--- src/rtl/axi_stream_interconnect_m2s_head_rr.sv ---
// Packet round-robin merge of NUM AXI-Stream sources into one stream,
// prepending a HEAD_DUMMY-beat route header (last beat = source index).
//
// Ports:
//   aclk, aresetn            clock, async active-low reset
//   s_tvalid/tdata/tlast     NUM upstream sources (source i at [i*DSIZE +: DSIZE])
//   s_tready                 per-source ready, only the granted source in BODY
//   m_tvalid/tdata/tlast     merged downstream stream
//   m_tready                 downstream ready
//   cur_grant                source owning the link (held after the packet)
//   busy                     high while a header or body is in flight
module axi_stream_interconnect_m2s_head_rr #(
    parameter int DSIZE      = 8,
    parameter int NUM        = 4,
    parameter int HEAD_DUMMY = 4
) (
    input  logic                   aclk,
    input  logic                   aresetn,
    input  logic [NUM-1:0]         s_tvalid,
    input  logic [NUM*DSIZE-1:0]   s_tdata,
    input  logic [NUM-1:0]         s_tlast,
    output logic [NUM-1:0]         s_tready,
    output logic                   m_tvalid,
    output logic [DSIZE-1:0]       m_tdata,
    output logic                   m_tlast,
    input  logic                   m_tready,
    output logic [$clog2(NUM)-1:0] cur_grant,
    output logic                   busy
);

    localparam int GW = $clog2(NUM);
    localparam int HW = $clog2(HEAD_DUMMY + 1);

    localparam logic [HW-1:0] HLAST = HW'(HEAD_DUMMY - 1);

    typedef enum logic [1:0] {
        IDLE = 2'd0,
        HEAD = 2'd1,
        BODY = 2'd2
    } state_t;

    state_t          state;
    state_t          state_nxt;
    logic [HW-1:0]   hcnt;
    logic [HW-1:0]   hcnt_nxt;
    logic [GW-1:0]   grant;
    logic [GW-1:0]   grant_nxt;
    logic [GW-1:0]   last_grant;
    logic [GW-1:0]   last_nxt;

    logic            rr_found;
    logic [GW-1:0]   rr_win;
    logic [GW-1:0]   cand;

    logic            sel_valid;
    logic [DSIZE-1:0] sel_data;
    logic            sel_last;
    logic [DSIZE-1:0] grant_ext;

    // Granted-source view used by the BODY pass-through.
    assign sel_valid = s_tvalid[grant];
    assign sel_data  = s_tdata[int'(grant)*DSIZE +: DSIZE];
    assign sel_last  = s_tlast[grant];

    assign cur_grant = grant;
    assign busy      = (state != IDLE);

    always_comb begin
        grant_ext         = '0;
        grant_ext[GW-1:0] = grant;
    end

    // Search starts one past the previous winner, so the first valid
    // source in that rotated order wins.
    always_comb begin
        rr_found = 1'b0;
        rr_win   = '0;
        cand     = '0;
        for (int k = 0; k < NUM; k++) begin
            cand = GW'((int'(last_grant) + 1 + k) % NUM);
            if (!rr_found && s_tvalid[cand]) begin
                rr_found = 1'b1;
                rr_win   = cand;
            end
        end
    end

    // State and control registers.
    always_ff @(posedge aclk or negedge aresetn) begin
        if (!aresetn) begin
            state      <= IDLE;
            hcnt       <= '0;
            grant      <= '0;
            last_grant <= GW'(NUM - 1);
        end else begin
            state      <= state_nxt;
            hcnt       <= hcnt_nxt;
            grant      <= grant_nxt;
            last_grant <= last_nxt;
        end
    end

    // Next-state logic.
    always_comb begin
        state_nxt = state;
        hcnt_nxt  = hcnt;
        grant_nxt = grant;
        last_nxt  = last_grant;
        unique case (state)
            IDLE: begin
                if (rr_found) begin
                    grant_nxt = rr_win;
                    hcnt_nxt  = '0;
                    state_nxt = HEAD;
                end
            end
            HEAD: begin
                // m_tvalid is always high here, so ready alone is a handshake.
                if (m_tready) begin
                    hcnt_nxt = hcnt + HW'(1);
                    if (hcnt == HLAST) begin
                        state_nxt = BODY;
                    end
                end
            end
            BODY: begin
                if (sel_valid && m_tready && sel_last) begin
                    last_nxt  = grant;
                    state_nxt = IDLE;
                end
            end
            default: begin
                state_nxt = IDLE;
            end
        endcase
    end

    // Output logic.
    always_comb begin
        m_tvalid = 1'b0;
        m_tdata  = '0;
        m_tlast  = 1'b0;
        s_tready = '0;
        unique case (state)
            IDLE: begin
                m_tvalid = 1'b0;
            end
            HEAD: begin
                m_tvalid = 1'b1;
                if (hcnt == HLAST) begin
                    m_tdata = grant_ext;
                end
            end
            BODY: begin
                m_tvalid        = sel_valid;
                m_tdata         = sel_data;
                m_tlast         = sel_last;
                s_tready[grant] = m_tready;
            end
            default: begin
                m_tvalid = 1'b0;
            end
        endcase
    end

endmodule

--- config.mk ---
export PLATFORM = asap7
export DESIGN_NAME = axi_stream_interconnect_m2s_head_rr
export DESIGN_NICKNAME = d
export VERILOG_FILES = /design/src/rtl/axi_stream_interconnect_m2s_head_rr.sv
export SDC_FILE = /design/constraint.sdc
export NUM_CORES = 1
export LEC_CHECK = 0
export ABC_AREA = 1
export ABC_CLOCK_PERIOD_IN_PS = 330
export BUFFER_PORTS_ARGS = -buffer_cell BUFx2_ASAP7_75t_R
export CAP_MARGIN = 25
export CORE_MARGIN = 1.5
export CORE_UTILIZATION = 50
export CORNER = TC
export CTS_CLUSTER_DIAMETER = 8
export DETAILED_ROUTE_END_ITERATION = 12
export GPL_ROUTABILITY_DRIVEN = 0
export GPL_TIMING_DRIVEN = 0
export HOLD_SLACK_MARGIN = 3.0
export PLACE_DENSITY_LB_ADDON = 0.25
export SLEW_MARGIN = 20
export SYNTH_ARGS = -nofsm -noshare
export SYNTH_HDL_FRONTEND = slang
export SYNTH_SLANG_ARGS = --single-unit
export TNS_END_PERCENT = 100
--- constraint.sdc ---
# times in ps, capacitances in fF
create_clock -name aclk -period 330 [get_ports aclk]
set_input_delay 49.5 -clock aclk [delete_from_list [all_inputs] [get_ports aclk]]
set_output_delay 49.5 -clock aclk [all_outputs]
set_load 1 [all_outputs]
; ---- Word level (Yosys, flattened, before mapping)
; Index checks and enable logic that the tools add are counted.
[word_totals]
reg_bits = 9
latch_bits = 0
ram_bits = 0
mem_bits_ro = 0
in_bits = 43
output_inout_bits = 17
wordCells = 75
mem_count = 0
[op_classes]
n_addsub = 5
mul = 0
div_mod_pow = 0
n_lt_le_gt_ge = 6
eq_ne = 7
shift = 1
n_mux = 35
bitwise_logic = 1
n_reduce_logical = 16
[ops]
columns = op, n
row1 = variable part select 32 x 6 -> 8 bit, 1
row2 = 2-to-1 mux 2 bit, 9
row3 = one-hot mux 8 bit (2 select lines), 1
row4 = < comparator 2 x 3 -> 1 bit (second input constant), 5
row5 = binary-select mux 1 bit (select 2 bit), 6
row6 = 2-to-1 mux 1 bit, 12
row7 = inequality test 2 bit (second input constant), 4
row8 = adder 2 bit (second input constant), 3
row9 = logical AND 1 bit, 6
row10 = 2-to-1 mux 3 bit, 2
row11 = one-hot mux 2 bit (3 select lines), 1
row12 = one-hot mux 3 bit (2 select lines), 1
row13 = bitwise AND 4 bit, 1
row14 = 2-to-1 mux 4 bit, 1
row15 = AND reduction 2 bit, 2
row16 = AND reduction 4 bit, 1
row17 = nonzero test 2 bit, 2
row18 = adder 3 x 1 -> 3 bit (second input constant), 1
row19 = == test 3 x 2 -> 1 bit (second input constant), 1
row20 = logical NOT 1 bit, 3
row21 = AND reduction 3 bit, 1
row22 = adder 2 x 1 -> 2 bit (second input constant), 1
row23 = demux 1 bit (select 2 bit), 1
row24 = == test 2 x 1 -> 1 bit (second input constant), 1
row25 = other kinds (4), 4

; ---- Logic depth before layout (Yosys ltp)
; Gate-level depths: netlist (run 1).
[depth]
ltp_word = 15
ltp_mapped = 11
ltp_nobuf = 10

; ---- Worst setup path before layout (run 1)
; OpenSTA, ideal clock, no wires.
[synth_timing]
path_kind = register to register
start = reg last_grant[0]
end = reg state[1]
setup_time_ps = 26.4
t_arrival_ps = 256.0
required_ps = 303.6
slack_ps = 47.6
stages_incl_launch_ff = 10
path_buffers = 1
period_less_slack_ps = 282.4
cell_sequence = DFFASRHQNx1 BUFx12f XNOR2x1 NAND2x1 NAND2x2 INVx2 NOR3x2 AOI21x1 NAND2x1 OAI21x1
[synth_via]
elab_chain_len = 15
elab_cells_between_ends = 24
cone_classes = 4 x add/sub / 1 x eq/ne / 12 x mux / 7 x reduce/logical
[synth_rtl]
columns = element, line
row1 = from (decl), 48  ; logic [GW-1:0] last_grant;
row2 = from (signal assigned), 94  ; last_grant <= GW'(NUM - 1);
row3 = from (signal assigned), 99  ; last_grant <= last_nxt;
row4 = adder 2 x 1 -> 2 bit (*), 80  ; cand = GW'((int'(last_grant) + 1 + k) % NUM);
row5 = branches (longest 11 deep; another with adder 2 bit), --
row6 = 2-to-1 mux 1 bit (*), 81  ; if (!rr_found && s_tvalid[cand]) begin
row7 = inequality test 2 bit (no line) (*), --
row8 = AND reduction 4 bit (no line) (*), --
row9 = to (signal assigned), 96  ; state <= state_nxt;
row10 = to (decl), 42  ; state_t state;
; Every way passes the cells marked *. The select of a mux whose other input is x is not followed.
; A chain may end at the register's enable or synchronous reset.

; ---- Worst setup path after layout (run 1)
[layout_timing]
start = reg grant[1] (netlist: cur_grant[1])
end = out m_tdata[0]
[layout_via]
elab_chain_len = 2
[layout_rtl]
columns = element, line
row1 = from (decl), 46  ; logic [GW-1:0] grant;
row2 = from (signal assigned), 98  ; grant <= grant_nxt;
row3 = variable part select 32 x 6 -> 8 bit, 62  ; assign sel_data = s_tdata[int'(grant)*DSIZE +: DSIZE];
row4 = one-hot mux 8 bit (2 select lines), 144  ; unique case (state)
row5 = to (decl), 24  ; output logic [DSIZE-1:0] m_tdata,
; Every way passes these cells.

==> flow_summary.ini, run 1 <==
[critical_path]
startpoint = cur_grant[1]
cp.buffers_inverters = 3
worst_path_largest_cell_delay_ps = 60
crit_family = compound AO/OA/AOI/OAI gates
cp.required_ps = 281
crit_type = flop to output port
cp_max_fo = 10
crit_slowest_cell = DFFASRHQNx1
end_kind = output port
critPathLaunchType = flop
ff2ff_path_depth = 9
reg2reg_from = last_grant[0]
path_depth = 7
arrival_ps = 268
path_cells = BUFx6f > AND2x4 > BUFx3 > AO22x1 > AO221x1 > AO21x1 > BUFx2

[sta]
slew_headroom_pct = 83.1
setup_viol = 0
grt_setup_unrepaired = no
fin_crit_sh_pct = 96.2
fin_skew_ps = 2.83
fmax_mhz = 3150
hold_viol_final = 0
tns_ps = 0
tightestPinTransition_ps = 54.1
maxSlewViolCount = 0
fin_crit_ps = 317

[routing]
top_layer = M5
routedLengthm2_um = 191
num_vias = 1733
drtIter0Drc = 47
drt_pass1_iterations = 2
remaining_drc_errors = 0
wl_per_cell_um = 1.63
antenna_left = 0
vias_per_cell = 6.21
drt_wl_total_um = 456
wl_m3_um = 188
wl_m4_um = 63

[yosys]
ys_seq_elements = 9
synthDistinctLibCells = 33
syn_inst = 161
synthAdderAreaFrac_pct = 0
synth_compound_area_share_pct = 32.9
ys.flop_type = DFFASRHQNx1
synth_comb_area_leader = simple AND/OR/NAND/NOR gates
syn_avg_cell_area_um2 = 0.121
synth_seq_area_share_pct = 17.5
synthSimpleGateAreaFrac_pct = 36.3
synthArstFlopShare_pct = 100
yosysWarnings = 1
yosys.area_share.xor_xnor_pct = 1.79
synth_area_um2 = 19.5

[status]
outcome = complete, no violations

[clock_tree]
numClockSinks = 9
htreeDepth = 1
cts-buffers-inserted = 3
cts_root_buf = BUFx2
cts.reportedPaths.clkPinSlew_ps = 18
cts_hold_buffers = 0
cts_tree = built
clock_path_buffers = 2
clk_latency_ps = 39

[power_and_ir_drop]
p_clk_share_pct = 4.2
switchingPower_uw = 287
switching_share_pct = 51.7
p_int_uw = 268
leakage_nw = 19.8
p_comb_share_pct = 83.7
ir_drop_mv = 5.07
seqPwrFrac_pct = 12.1
power_density_mw_per_mm2 = 21300

[floorplanning]
core_area_um2 = 36.9
dieArea_um2 = 85.6
num_rows = 22
ios = 60
initial_utilization_pct = 53.0
die_height_um = 9.25
die_w_um = 9.25

[placed_design]
dpl_cell_area_um2 = 25.5
place.port_buffers = 59
hpwl_um = 397

[finish]
utilization_pct = 70.8
final_nets = 279
multiInputGateArea_um2 = 13.9
final_common_cell = BUFx2
layout_common_cells = 66 x BUFx2, 18 x NOR2x1, 17 x AO22x1
fillCellCount = 227
syn_to_final_growth_pct = 33.6
diodes = 0
seq_area_um2 = 3.41
stdcell_area_um2 = 26.1
drive_above_1_share_pct = 49.4

[hold_path]
hold_class = input pin to asynchronous set/reset pin

[global_route]
grt_pass1_wl_um = 742
track_usage_pct = 6.55
grt_pass1_vias = 1570
overflow = 0
grt_max_degree = 11

[flow_run]
drv_cap = 0
-- routing by layer --
layer,GRT usage [%],vias up
M7,0,-
M6,0,0
M5,1.80,0
M4,2.39,13
M3,11.5,127
M2,16.3,915
M1,-,678
-- repair_timing --
| item | 4_1_cts | 5_1_grt |
|---|---|---|
| gates resized for setup | 0 | 1 |
| gates cloned | 0 | 0 |
| setup buffers | 1 | 2 |
| setup endpoints to repair | 2 | 2 |
-- through the flow --
step           power (mW)  instances  setup WS, ps  hold WS (ps)
2_1_floorplan       0.468        169          47.6          22.8
3_3_place_gp        0.522        272          31.0          51.9
3_5_place_dp        0.525        272          29.8          51.4
4_1_cts             0.554        277        0.0938          5.41
5_1_grt             0.581        279          2.72          3.56
6_report            0.555        279          12.5          5.81
-- final timing paths --
| path | endpoint | slack (ps) |
|---|---|---|
| worst min register to register | hcnt[2] | 77 |
| worst max register to register | hcnt[2] | 31 |
| worst min-delay path | hcnt[0] | 6 |
| max in group asynchronous | last_grant[0] | 290 |
| worst max-delay path | m_tdata[0] | 13 |
| min in group aclk | state[1] | 53 |
-- cell type report --
class	instances	area share [%]
flip-flops and latches	9	13.1
well taps	44	4.92
plain buffers	9	4.19
inverters	22	4.36
tie cells	9	1.51
multi-input cells	120	53.1
clock buffers	4	1.12
repair buffers	62	17.7
-- power by group through the flow --
stage	logic [mW]	clock network (mW)	registers, mW
5_1_grt	0.489	0.0247	0.0680
6_report	0.465	0.0231	0.0672
4_1_cts	0.464	0.0236	0.0672
3_3_place_gp	0.450	0	0.0725
2_1_floorplan	0.397	0	0.0712
3_5_place_dp	0.453	0	0.0729
-- sequential cells by signal (all words and copies together) (netlist names) --
register	cells
cur_grant	2
hcnt	3
last_grant	2
state	2
-- cell families after synthesis --
family,count (synthesis)
buffers and inverters,31
xor gates and xnor gates,2
other,1
and+or+nand+nor,63
DFF,9
AOI/OAI and AO/OA,55
-- cell usage after synthesis, types with 4 or more instances --
cell / instances / area share (%)
AOI21x1: 5 / 3.0
OA21x2: 11 / 5.7
NOR2x1: 18 / 8.1
NAND2x1: 9 / 4.0
AND3x1: 8 / 3.6
DFFASRHQNx1: 9 / 17
AO22x1: 17 / 11
INVx2: 4 / 1.2
AO21x1: 6 / 2.7
INVx1: 16 / 3.6
NAND2x2: 4 / 3.0
NOR2x2: 9 / 6.7
AND2x2: 4 / 1.8
OAI21x1: 11 / 6.6
-- worst reg2reg max path: cells and delay by family (launching register included) --
family                    cells  stage delay, ps
AOI/OAI and AO/OA             2              44
xor gates and xnor gates      1              34
buffers and inverters         2              49
DFF                           1              78
and+or+nand+nor               4              78
No activity file was read; power rests on OpenSTA's default activity.
==> run 2: changes to the inputs <==
CELL_PAD_IN_SITES_DETAIL_PLACEMENT = 1   (was not set)
CELL_PAD_IN_SITES_GLOBAL_PLACEMENT = 2   (was not set)
CORE_UTILIZATION = 30   (was 50)
==> run 2 against run 1 <==
First-iteration DRC count decreased by 28%. Global-route usage fell by 1.3 points. Count of clock-buffer cells in the layout unchanged. Combinational power is essentially flat. Utilization fell by 29 points. Register-to-register slack got worse by 4 ps. Sequential power about the same. Critical path depth increased by 1. Die area increased by 43%. Via count decreased by 3.6%. Highest routed layer unchanged. Fmax is 0.23% lower.
==> flow_summary.ini, run 2 (same netlist as run 1, synthesis figures left out) <==
[status]
outcome = complete, no violations

[routing]
wl_m4_um = 56
drt_pass1_iterations = 3
remaining_drc_errors = 0
antenna_left = 0
drt_wl_total_um = 519
num_vias = 1670
wl_per_cell_um = 1.78
drtIter0Drc = 34
wl_m3_um = 205
vias_per_cell = 5.72
routedLengthm2_um = 242

[critical_path]
arrival_ps = 269
cp.required_ps = 281
cp_max_fo = 10
path_depth = 8
worst_path_largest_cell_delay_ps = 61
path_common_cell = BUFx6f
path_cells = BUFx6f > INVx5 > NOR2x2 > BUFx6f > AO22x1 > AO221x1 > AO21x1 > BUFx2
critPathLaunchType = flop
crit_slowest_cell = DFFASRHQNx1
end_kind = output port
ff2ff_path_depth = 9
crit_type = flop to output port
cp.buffers_inverters = 4
crit_family = compound AO/OA/AOI/OAI gates

[floorplanning]
ios = 60
dieArea_um2 = 123
core_area_um2 = 63.0
die_height_um = 11.1
initial_utilization_pct = 31.0
die_w_um = 11.1
num_rows = 29

[power_and_ir_drop]
switchingPower_uw = 291
switching_share_pct = 52.2
ir_drop_mv = 3.08
power_density_mw_per_mm2 = 21100
p_clk_share_pct = 4.2
seqPwrFrac_pct = 12.0
p_int_uw = 267
p_comb_share_pct = 83.7
leakage_nw = 19.7

[clock_tree]
cts.reportedPaths.clkPinSlew_ps = 19
cts-buffers-inserted = 3
clock_path_buffers = 2
cts_hold_buffers = 0
numClockSinks = 9
cts_tree = built
cts_root_buf = BUFx2
htreeDepth = 1
clk_latency_ps = 39

[finish]
drive_above_1_share_pct = 49.1
stdcell_area_um2 = 26.4
fillCellCount = 455
diodes = 0
final_common_cell = BUFx2
seq_area_um2 = 3.41
regMostFlops = hcnt
layout_common_cells = 65 x BUFx2, 18 x NOR2x1, 17 x AO22x1
syn_to_final_growth_pct = 35.4
multiInputGateArea_um2 = 13.9
largest_reg_flops = 3
final_nets = 278

[sta]
fin_crit_ps = 318
fmax_mhz = 3140
fin_skew_ps = 2.66
tightestPinTransition_ps = 54.6
slew_headroom_pct = 82.9
finalWorstSetupSlack_ps = 11.8
grt_setup_unrepaired = no
maxSlewViolCount = 0
hold_viol_final = 0
tns_ps = 0
fin_crit_sh_pct = 96.4
setup_viol = 0

[placed_design]
dpl_cell_area_um2 = 25.9
hpwl_um = 451
place.port_buffers = 59
pre_cts_ws_ps = 25.1

[global_route]
grt_max_degree = 11
grt_pass1_wl_um = 836
grt_pass1_vias = 1597
overflow = 0
track_usage_pct = 5.25

[hold_path]
hold_class = input pin to asynchronous set/reset pin

[flow_run]
drv_cap = 0
## run 2: metrics by stage
step                hold slack (ps)  power, mW  utilization, %  cells
floorplan                      22.8      0.468               -    169
global placement               52.1      0.531            41.1    286
detailed placement             52.3      0.531            41.1    286
CTS                            5.87      0.563            41.9    292
global route                   4.02      0.588            42.0    292
finish                         5.27      0.558            42.0    292
## run 2: power groups by stage
stage,Combinational (mW),Clock (mW),Sequential (mW)
floorplan,0.397,0,0.0712
global placement,0.458,0,0.0732
detailed placement,0.457,0,0.0735
CTS,0.472,0.0240,0.0674
global route,0.493,0.0258,0.0687
finish,0.467,0.0237,0.0671
## run 2: area by class of cell
class                   instances  area share, %
well taps                      58           6.39
inverters                      22           4.36
multi-input cells             120           52.4
tie cells                       9           1.49
flip-flops and latches          9           12.9
repair buffers                 62           17.5
plain buffers                   8           3.86
clock buffers                   4           1.10
## run 2: worst paths after layout
path	slack, ps	to	startpoint
max	12	m_tdata[1]	cur_grant[1]
min	5	hcnt[2]	aresetn
min reg2reg	78	hcnt[2]	hcnt[2]
max in group asynchronous	289	last_grant[0]	aresetn
max reg2reg	27	hcnt[1]	last_grant[0]
min in group aclk	53	state[1]	m_tready
## run 2: per-layer routing
layer  part of all wire [%]  GRT usage (%)  vias up
M7                        0              0        -
M6                        0              0        0
M5                      3.1           1.79        0
M4                       11           1.34       12
M3                       39           8.90       95
M2                       47           13.7      885
M1                        -              -      678
## run 2: what timing repair did
item	4_1_cts	5_1_grt
setup buffers	2	1
resized for setup	1	2
setup endpoints to repair	2	2
==> run 3: changes to the inputs <==
ABC_CLOCK_PERIOD_IN_PS = 350   (was 330)
clock period = 350 ps   (was 330 ps; I/O delays follow)
==> run 3 against run 2 <==
Clock power fell by 6%. Combinational power fell by 6.0%. Sequential cell count unchanged. Setup slack improved by 12 ps. Cell count unchanged. Power down 5.9%. Worst hold slack gained 3.3 ps. Largest cell class unchanged. Critical path type unchanged.
==> flow_summary.ini, run 3 (same netlist as run 1, synthesis figures left out) <==
[flow_run]
drv_cap = 0

[sta]
tns_ps = 0
grt_setup_unrepaired = no
slew_headroom_pct = 82.8
fmax_mhz = 3060
fin_skew_ps = 2.51
setup_viol = 0
maxSlewViolCount = 0
fin_crit_sh_pct = 93.3
fin_crit_ps = 326
tightestPinTransition_ps = 55.0
finalWorstSetupSlack_ps = 23.5
hold_viol_final = 0

[placed_design]
hpwl_um = 451
dpl_cell_area_um2 = 25.9
dp.cells = 286
place.port_buffers = 59
pre_cts_ws_ps = 44.0

[global_route]
grt_pass1_wl_um = 836
m3_usage_pct = 8.90
grt_util_m2_pct = 13.7
grt_pass1_vias = 1597
overflow = 0
grtUsagem4_pct = 1.34
grt_busiest_layer = M2
grt_max_degree = 11
track_usage_pct = 5.25

[floorplanning]
dieArea_um2 = 123
core_area_um2 = 63.0
die_height_um = 11.1
ios = 60
num_rows = 29
initial_utilization_pct = 31.0
die_w_um = 11.1

[routing]
wl_m3_um = 202
drt_pass1_iterations = 2
vias_per_cell = 5.72
remaining_drc_errors = 0
drtIter0Drc = 36
wl_per_cell_um = 1.77
drt_wl_total_um = 517
routedLengthm2_um = 244
num_vias = 1669
wl_m4_um = 53
antenna_left = 0

[clock_tree]
clk_latency_ps = 39
cts.reportedPaths.clkPinSlew_ps = 19
cts_tree = built
cts-buffers-inserted = 3
cts_root_buf = BUFx2
numClockSinks = 9
clock_path_buffers = 2
htreeDepth = 1

[critical_path]
crit_type = flop to output port
crit_family = compound AO/OA/AOI/OAI gates
crit_slowest_cell = DFFASRHQNx1
cp_max_fo = 10
path_cells = BUFx6f > AND2x4 > BUFx3 > AO22x1 > AO221x1 > AO21x1 > BUFx2
reg2reg_from = last_grant[0]
worst_path_largest_cell_delay_ps = 61
cp.required_ps = 298
startpoint = cur_grant[0]
arrival_ps = 274
end_kind = output port
cp.buffers_inverters = 3
critPathLaunchType = flop

[power_and_ir_drop]
ir_drop_mv = 2.82
power_density_mw_per_mm2 = 19900
leakage_nw = 19.6

[finish]
drive_above_1_share_pct = 49.1
final_nets = 278
diodes = 0
utilization_pct = 41.9
regMostFlops = hcnt
syn_to_final_growth_pct = 35.2
stdcell_area_um2 = 26.4
final_common_cell = BUFx2
layout_common_cells = 66 x BUFx2, 18 x NOR2x1, 17 x AO22x1
instances_no_fill = 292
largest_reg_flops = 3

[status]
outcome = complete, no violations

[hold_path]
hold_class = input pin to asynchronous set/reset pin
==> run 3: worst paths after layout <==
| check | endpoint | slack [ps] | cells past startpoint |
|---|---|---|---|
| max reg2reg | hcnt[1] | 48 | 9 |
| max | m_tdata[0] | 24 | 7 |
| min | hcnt[2] | 9 | 1 |
| max in group asynchronous | last_grant[0] | 306 | 1 |
| min in group aclk | state[1] | 57 | 4 |
| min reg2reg | hcnt[2] | 78 | 3 |
==> run 3: routing by layer <==
metal | vias up | share of wire, %
M1 | 677 | -
M2 | 889 | 47
M7 | - | 0
M5 | 0 | 3.1
M6 | 0 | 0
M3 | 91 | 39
M4 | 12 | 10
==> run 3: repair_timing <==
| action | 4_1_cts | 5_1_grt |
|---|---|---|
| setup buffers | 2 | 0 |
| setup endpoints to repair | 2 | 2 |
| hold buffers | 0 | 0 |
| gates resized for setup | 0 | 1 |
| cloned | 0 | 0 |
==> run 3: stage by stage <==
stage	total power [mW]	hold slack, ps
CTS	0.530	8.87
global route	0.554	7.02
global placement	0.501	55.1
detailed placement	0.500	55.3
finish	0.525	8.57
floorplan	0.441	25.8
==> run 3: final cells by class <==
cell class,instances,area [um^2]
Inverter,22,1.14
Timing Repair Buffer,61,4.53
Fill cell,454,36.6
Tap cell,58,1.69
Sequential cell,9,3.41
Multi-Input combinational cell,120,13.9
Buffer,9,1.09
Clock buffer,4,0.292
Tie cell,9,0.394
==> run 3: report_power, final <==
part           switching [mW]  leakage, nW  internal [mW]
Combinational           0.253         17.8          0.187
Sequential             0.0102         1.58         0.0531
Clock                  0.0107        0.273         0.0115
Total                   0.274         19.6          0.251
